--- src/rtl/comb_mux_1b_128to1_pkg.sv ---
// Shared sizing constants for the 1-bit 128:1 select primitive and its mux tree.
package comb_mux_1b_128to1_pkg;

  localparam int MUX_NUM_INPUTS = 128;
  localparam int MUX_SEL_W      = $clog2(MUX_NUM_INPUTS);

  // Tree nodes are packed level by level: leaves first, root last.
  // Level k starts at 2n - (2n >> k), so level 0 starts at 0 and the root sits at 2n-2.
  function automatic int level_base(input int n, input int k);
    return (2 * n) - ((2 * n) >> k);
  endfunction

endpackage

--- src/rtl/comb_mux_1b_128to1_mux2.sv ---
// Single-bit 2:1 mux leaf cell used to build the select tree.
module mux2_1b (
  input  logic a,
  input  logic b,
  input  logic s,
  output logic y
);

  assign y = s ? b : a;

endmodule

--- src/rtl/comb_mux_1b_128to1.sv ---
// 1-bit 128:1 mux built as a balanced 2:1 tree, plus a registered copy of the result.
module comb_mux_1b_128to1
  import comb_mux_1b_128to1_pkg::*;
#(
  parameter int NUM_INPUTS = MUX_NUM_INPUTS,
  parameter int SEL_W      = $clog2(NUM_INPUTS)
) (
  input  logic                  clk,
  input  logic                  reset,
  input  logic [NUM_INPUTS-1:0] in_,
  input  logic [SEL_W-1:0]      sel,
  output logic                  out,
  output logic                  out_q
);

  localparam int NODES = 2 * NUM_INPUTS - 1;

  logic [NODES-1:0] tree;
  logic             out_d;

  assign tree[NUM_INPUTS-1:0] = in_;

  // Level k+1 node j picks between level k nodes 2j (sel[k]=0) and 2j+1 (sel[k]=1).
  for (genvar k = 0; k < SEL_W; k++) begin : g_level
    localparam int SRC_BASE = level_base(NUM_INPUTS, k);
    localparam int DST_BASE = level_base(NUM_INPUTS, k + 1);
    for (genvar j = 0; j < (NUM_INPUTS >> (k + 1)); j++) begin : g_node
      mux2_1b u_mux2 (
        .a (tree[SRC_BASE + 2 * j]),
        .b (tree[SRC_BASE + 2 * j + 1]),
        .s (sel[k]),
        .y (tree[DST_BASE + j])
      );
    end
  end

  assign out = tree[NODES-1];

  always_comb begin
    out_d = out;
  end

  always_ff @(posedge clk or negedge reset) begin
    if (!reset) begin
      out_q <= 1'b0;
    end else begin
      out_q <= out_d;
    end
  end

endmodule

--- config.mk ---
export PLATFORM = asap7
export DESIGN_NAME = comb_mux_1b_128to1
export DESIGN_NICKNAME = d
export VERILOG_FILES = /design/src/rtl/comb_mux_1b_128to1_pkg.sv /design/src/rtl/comb_mux_1b_128to1_mux2.sv /design/src/rtl/comb_mux_1b_128to1.sv
export SDC_FILE = /design/constraint.sdc
export NUM_CORES = 1
export LEC_CHECK = 0
export BUFFER_PORTS_ARGS = -buffer_cell BUFx3_ASAP7_75t_R
export CORE_ASPECT_RATIO = 0.5
export CORE_MARGIN = 1
export CORE_UTILIZATION = 43
export CORNER = BC
export CTS_CLUSTER_SIZE = 14
export DETAILED_ROUTE_END_ITERATION = 16
export GPL_ROUTABILITY_DRIVEN = 0
export PLACE_DENSITY = 0.94
export SYNTH_ARGS = -nofsm -noshare
export SYNTH_HDL_FRONTEND = slang
export SYNTH_SLANG_ARGS = --single-unit
export TNS_END_PERCENT = 10
--- constraint.sdc ---
# times in ps, capacitances in fF
create_clock -name clk -period 185 [get_ports clk]
set_input_delay 9.25 -clock clk [delete_from_list [all_inputs] [get_ports clk]]
set_output_delay 9.25 -clock clk [all_outputs]
set_load 10 [all_outputs]
==> impl_metrics.py, run 1 <==
metrics = {
    "worst_setup_path": {
        "worst_setup_path_end_kind": "primary output",
        "crit_fanout": 7,
        "cp-start-kind": "input pin",
        "worstPathArrival_ps": 179,
        "timing_worst_setup_path_type": "input pin to primary output",
        "critical_path_required_ps": 176,
    },
    "floorplanning": {
        "io-pin-count": 139,
        "floorplan.rows": 18,
        "initial_core_util": 0.460,
        "core-area_sq_um": 50.1,
        "die_area_sq_um": 88.6,
        "die-height_microns": 7.18,
        "die_w_microns": 12.4,
    },
    "global_route": {
        "grt_pass1_wl_mm": 1.32,
        "grt_util_overall": 0.113,
        "globalRouteOverflowTotal": 0,
        "largest_net_degree_at_the_start_of_global_routing": 38,
        "grt_pass1_vias": 3127,
    },
    "final_layout": {
        "fraction_of_final_layout_cells_with_drive_strength_greater_than_1": 0.656,
        "post_route_standard_cell_area_excluding_fillers_sq_um": 37.5,
        "synthToLayoutAreaGrowth_pct": 62.7,
        "antenna_cells": 0,
        "largest-register": "out_q",
        "num-nets-final": 517,
        "ff_latch_area_sq_um": 0.379,
        "final-instance-count-excl-fill": 414,
        "number_of_flip_flops_in_the_largest_register": 1,
        "reg_top3": "out_q: 1 flops",
        "nFillCells": 246,
        "multiInputGateArea_sq_um": 19.0,
    },
    "clocking": {
        "cts-hold-fix-buffers": 0,
        "post-cts-setup-buffers": 0,
        "clk_pin_slew_ps": 0.1,
    },
    "status": {
        "status": "finished with violations",
        "failing_checks": "negative setup slack",
    },
    "yosys": {
        "ys.warnings.count": 1,
        "post-synth-top-area-fraction": 0.175,
        "register_area_share_after_synthesis": 0.0165,
        "biggest_area_contributors_in_the_synthesized_netlist": "AND2x2 17%, AO21x1 15%, OA211x2 12%",
        "netlist_area_sq_um": 23.0,
        "postSynthNetCount": 374,
        "post_synth_inst_count": 237,
        "post_synth.cell_area_avg_sq_um": 0.0972,
        "synth.ff_latch_count": 1,
        "dominant_cell_type_by_area_after_synthesis": "AND2x2",
        "ys_types": 24,
    },
    "detailed_routing": {
        "route.detailed.wl_per_inst_microns": 2.02,
        "vias": 2946,
        "postRouteAntennaNets": 0,
        "detail_route.vias_per_cell": 7.12,
        "drt_drc_violations_left": 0,
        "drtPass1Iterations": 4,
        "dr_iter_0_viols": 36,
        "finalWirelength_microns": 835,
    },
    "timing": {
        "slew_viol_final": 0,
        "fin_crit_ps": 188,
        "max_clock_freq_mhz": 5320,
        "grt_setup_unrepaired": "true",
        "hold_viol": 0,
        "setup_viol": 1,
        "tns_ps": -2.87,
        "final.setup.worst_slack_ps": -2.87,
        "final_cycle_share": 1.02,
        "pin_slew_with_the_least_headroom_to_its_limit_ps": 43.9,
        "relative_slew_slack": 0.863,
    },
    "place": {
        "numPortBuffers": 138,
        "placed_wire_length_estimate_microns": 691,
        "numPlacedInstances": 408,
        "place_area_sq_um": 35.7,
    },
    "power_and_ir_drop": {
        "vdd.ir_drop.worst_mv": 2.75,
        "cellLeakagePower_nw": 25.6,
        "p_per_area_nw_per_um2": 7640,
    },
    "min_path": {
        "class_of_the_tightest_hold_or_removal_check": "input pin to async pin",
    },
    "job": {
        "maxCapViolations": 0,
    },
}
-- per-stage QoR --
step / setup WS [ps] / hold slack, ps / power [mW] / utilization
3_5_place_dp: -28.6 / 0.950 / 0.267 / 0.711
2_1_floorplan: -2.95 / -7.65 / 0.166 / -
3_3_place_gp: -24.7 / 0.864 / 0.263 / 0.711
5_1_grt: -5.03 / 1.25 / 0.295 / 0.748
4_1_cts: -1.59 / 0.950 / 0.285 / 0.748
6_report: -2.87 / 0.851 / 0.286 / 0.748
-- cell families after synthesis --
family,count (synthesis),share of synthesized area
compound gates,102,0.509
buf+inv,50,0.155
flops,1,0.0165
other cells,1,0.00190
simple gates,83,0.318
-- cell type report --
| type | count | share of cell area |
|---|---|---|
| Tap cell | 36 | 0.0280 |
| Timing Repair Buffer | 159 | 0.412 |
| Tie cell | 1 | 0.00117 |
| Sequential cell | 1 | 0.0101 |
| Multi-Input combinational cell | 185 | 0.508 |
| Inverter | 32 | 0.0401 |
-- worst max path at each step --
stage | start | endpoint | slack, ps | cells past startpoint
floorplan | sel[0] | out_q$_DFF_PN0_ | -3 | 8
global placement | sel[0] | out | -25 | 9
detailed placement | sel[0] | out | -29 | 8
CTS | sel[0] | out | -2 | 9
global route | sel[0] | out | -5 | 8
finish | sel[0] | out | -3 | 9
-- metal layers --
metal  up-vias  track usage  wire length [microns]
M7           -            0                      0
M6           0            0                      0
M5           0       0.0644                     93
M4         112       0.0276                     96
M3         277        0.246                    390
M2        1430        0.213                    254
M1        1127            -                      -
-- report_power, final --
part	switching [mW]	internal [mW]
Clock	0	0
Sequential	0.000364	0.00891
Combinational	0.101	0.176
-- critical path, stage by stage --
cell and delay [ps]:
BUFx12f 13, BUFx12f 15, NAND2x1 6, OA211x2 24, OA33x2 30, NAND2x1 11, AO221x1 20, AND4x2 28
BUFx6f 17
-- cells in the final DEF, fill, tap and decap left out, types with 4 or more instances in the layout --
master,count
OA211x2,24
BUFx12f,6
AO221x1,12
NAND2x1,30
AO22x1,10
AO21x1,40
BUFx3,143
OA33x2,4
BUFx6f,7
AND2x2,46
OA21x2,6
OA221x2,4
INVx1,30
-- synth_stat cells --
| cell type | n |
|---|---|
| BUFx6f | 4 |
| INVx4 | 1 |
| BUFx3 | 5 |
| AND4x2 | 1 |
| BUFx2 | 6 |
| AO22x1 | 10 |
| BUFx4f | 1 |
| NAND2x1 | 30 |
| NOR2x1 | 2 |
| INVx1 | 30 |
| TIEHIx1 | 1 |
| OR4x1 | 2 |
| AO21x1 | 40 |
| OA211x2 | 24 |
| DFFASRHQNx1 | 1 |
| OR2x2 | 2 |
| OA21x2 | 6 |
| OAI21x1 | 2 |
| OA221x2 | 4 |
| OA33x2 | 4 |
| INVx3 | 1 |
| BUFx12f | 2 |
| AO221x1 | 12 |
| AND2x2 | 46 |
-- repair_timing --
action,CTS,global route
resized for setup,28,0
pin swaps,3,2
endpoints found under the hold margin,0,0
cloned,6,0
endpoints found under the setup margin,2,1
(Power assumes the default switching activity.)
==> run 2: changes to the inputs <==
Settings changed: HOLD_SLACK_MARGIN set to 2.0.
==> run 2 against run 1 <==
Effect of this change: the run still ends with negative setup slack unresolved; critical path depth is the same; final area grew 0.19%; wire length grew 0.12%; via count shrank 1.5%; power is essentially flat; global-route usage is essentially flat; sequential share of layout area is essentially flat; fmax is essentially flat; utilization grew 0.15 points.
==> impl_metrics.py, run 2 (synthesized netlist as in run 1, its figures left out) <==
metrics = {
    "detailed_routing": {
        "detail_route.vias_per_cell": 6.99,
        "drtPass1Iterations": 4,
        "route.detailed.wl_per_inst_microns": 2.01,
        "vias": 2901,
        "finalWirelength_microns": 836,
        "postRouteAntennaNets": 0,
        "dr_iter_0_viols": 41,
        "drt_drc_violations_left": 0,
    },
    "place": {
        "numPlacedInstances": 408,
        "place_area_sq_um": 35.7,
        "placed_wire_length_estimate_microns": 691,
        "numPortBuffers": 138,
    },
    "final_layout": {
        "number_of_flip_flops_in_the_largest_register": 1,
        "synthToLayoutAreaGrowth_pct": 63.0,
        "num-nets-final": 518,
        "antenna_cells": 0,
        "final-instance-count-excl-fill": 415,
        "largest-register": "out_q",
        "layout_commonest_cell": "BUFx3",
        "post_route_standard_cell_area_excluding_fillers_sq_um": 37.5,
        "fraction_of_final_layout_cells_with_drive_strength_greater_than_1": 0.657,
        "utilization": 0.749,
        "reg_top3": "out_q: 1 flops",
        "most-common-layout-cells": "143 x BUFx3, 46 x AND2x2, 40 x AO21x1",
    },
    "clocking": {
        "post-cts-setup-buffers": 0,
        "clk_pin_slew_ps": 0.1,
    },
    "worst_setup_path": {
        "crit_fanout": 7,
        "critical_path_required_ps": 176,
        "timing_worst_setup_path_type": "input pin to primary output",
        "worst_setup_path_end_kind": "primary output",
        "cp-start-kind": "input pin",
        "worstPathArrival_ps": 179,
    },
    "global_route": {
        "grt_util_overall": 0.113,
        "grt_pass1_vias": 3130,
        "grt_pass1_wl_mm": 1.32,
        "globalRoutem3Util": 0.247,
        "m4_usage": 0.0285,
        "largest_net_degree_at_the_start_of_global_routing": 38,
        "grtUsagem2": 0.213,
        "globalRouteOverflowTotal": 0,
        "grt-busiest-layer": "M3",
    },
    "timing": {
        "relative_slew_slack": 0.873,
        "pin_slew_with_the_least_headroom_to_its_limit_ps": 40.7,
        "slew_viol_final": 0,
        "hold_viol": 0,
        "final_cycle_share": 1.02,
        "grt_setup_unrepaired": "true",
        "setup_viol": 1,
        "fin_crit_ps": 188,
        "final.setup.worst_slack_ps": -2.90,
        "max_clock_freq_mhz": 5320,
    },
    "floorplanning": {
        "core-area_sq_um": 50.1,
        "initial_core_util": 0.460,
        "die_area_sq_um": 88.6,
        "io-pin-count": 139,
        "die_w_microns": 12.4,
        "die-height_microns": 7.18,
        "floorplan.rows": 18,
    },
    "power_and_ir_drop": {
        "total_power_mw": 0.287,
        "p_per_area_nw_per_um2": 7640,
        "vdd.ir_drop.worst_mv": 2.75,
        "cellLeakagePower_nw": 25.6,
    },
    "status": {
        "status": "finished with violations",
        "failing_checks": "negative setup slack",
    },
    "job": {
        "maxCapViolations": 0,
    },
    "min_path": {
        "class_of_the_tightest_hold_or_removal_check": "input pin to async pin",
    },
}
## run 2: metrics by stage
stage	hold slack (ps)	TNS [ps]	setup WS [ps]
global placement	0.864	-32.5	-24.7
CTS	12.4	-1.59	-1.59
floorplan	-7.65	-2.95	-2.95
global route	13.9	-5.03	-5.03
finish	12.7	-2.90	-2.90
detailed placement	0.950	-40.2	-28.6
## run 2: worst max-delay path by stage
| stage | from | to | slack [ps] | cells after the start |
|---|---|---|---|---|
| 5_1_grt | sel[0] | out | -5 | 8 |
| 3_5_place_dp | sel[0] | out | -29 | 8 |
| 4_1_cts | sel[0] | out | -2 | 9 |
| 2_1_floorplan | sel[0] | out_q$_DFF_PN0_ | -3 | 8 |
| 3_3_place_gp | sel[0] | out | -25 | 9 |
| 6_report | sel[0] | out | -3 | 9 |
## run 2: metal layers
layer  vias to the layer above  wire [microns]
M2                        1398             256
M1                        1129               -
M6                           0               0
M4                         108              98
M5                           0              90
M7                           -               0
M3                         266             390
## run 2: what timing repair did
| item | 4_1_cts | 5_1_grt |
|---|---|---|
| gates resized for setup | 28 | 0 |
| pin swaps | 3 | 2 |
| hold buffers | 1 | 0 |
| cloned | 6 | 0 |
| setup endpoints to repair | 2 | 1 |
| endpoints found under the hold margin | 1 | 0 |
## run 2: report_power, final
group	switching, mW	internal, mW	total [mW]
logic	0.101	0.177	0.277
clock network	0	0	0
registers	0.000364	0.00891	0.00928
## run 2: area by class of cell
cell class	count	area, sq um
Fill cell	246	12.6
Inverter	32	1.50
Multi-Input combinational cell	185	19.0
Sequential cell	1	0.379
Tap cell	36	1.05
Tie cell	1	0.0437
Timing Repair Buffer	160	15.5
## run 2: critical path, cell delays in order
cell	delay, ps
BUFx4f	15
BUFx6f	16
AND2x2	15
AO21x1	15
AO22x1	20
OA221x2	27
OR4x1	26
AND4x2	17
BUFx6f	16
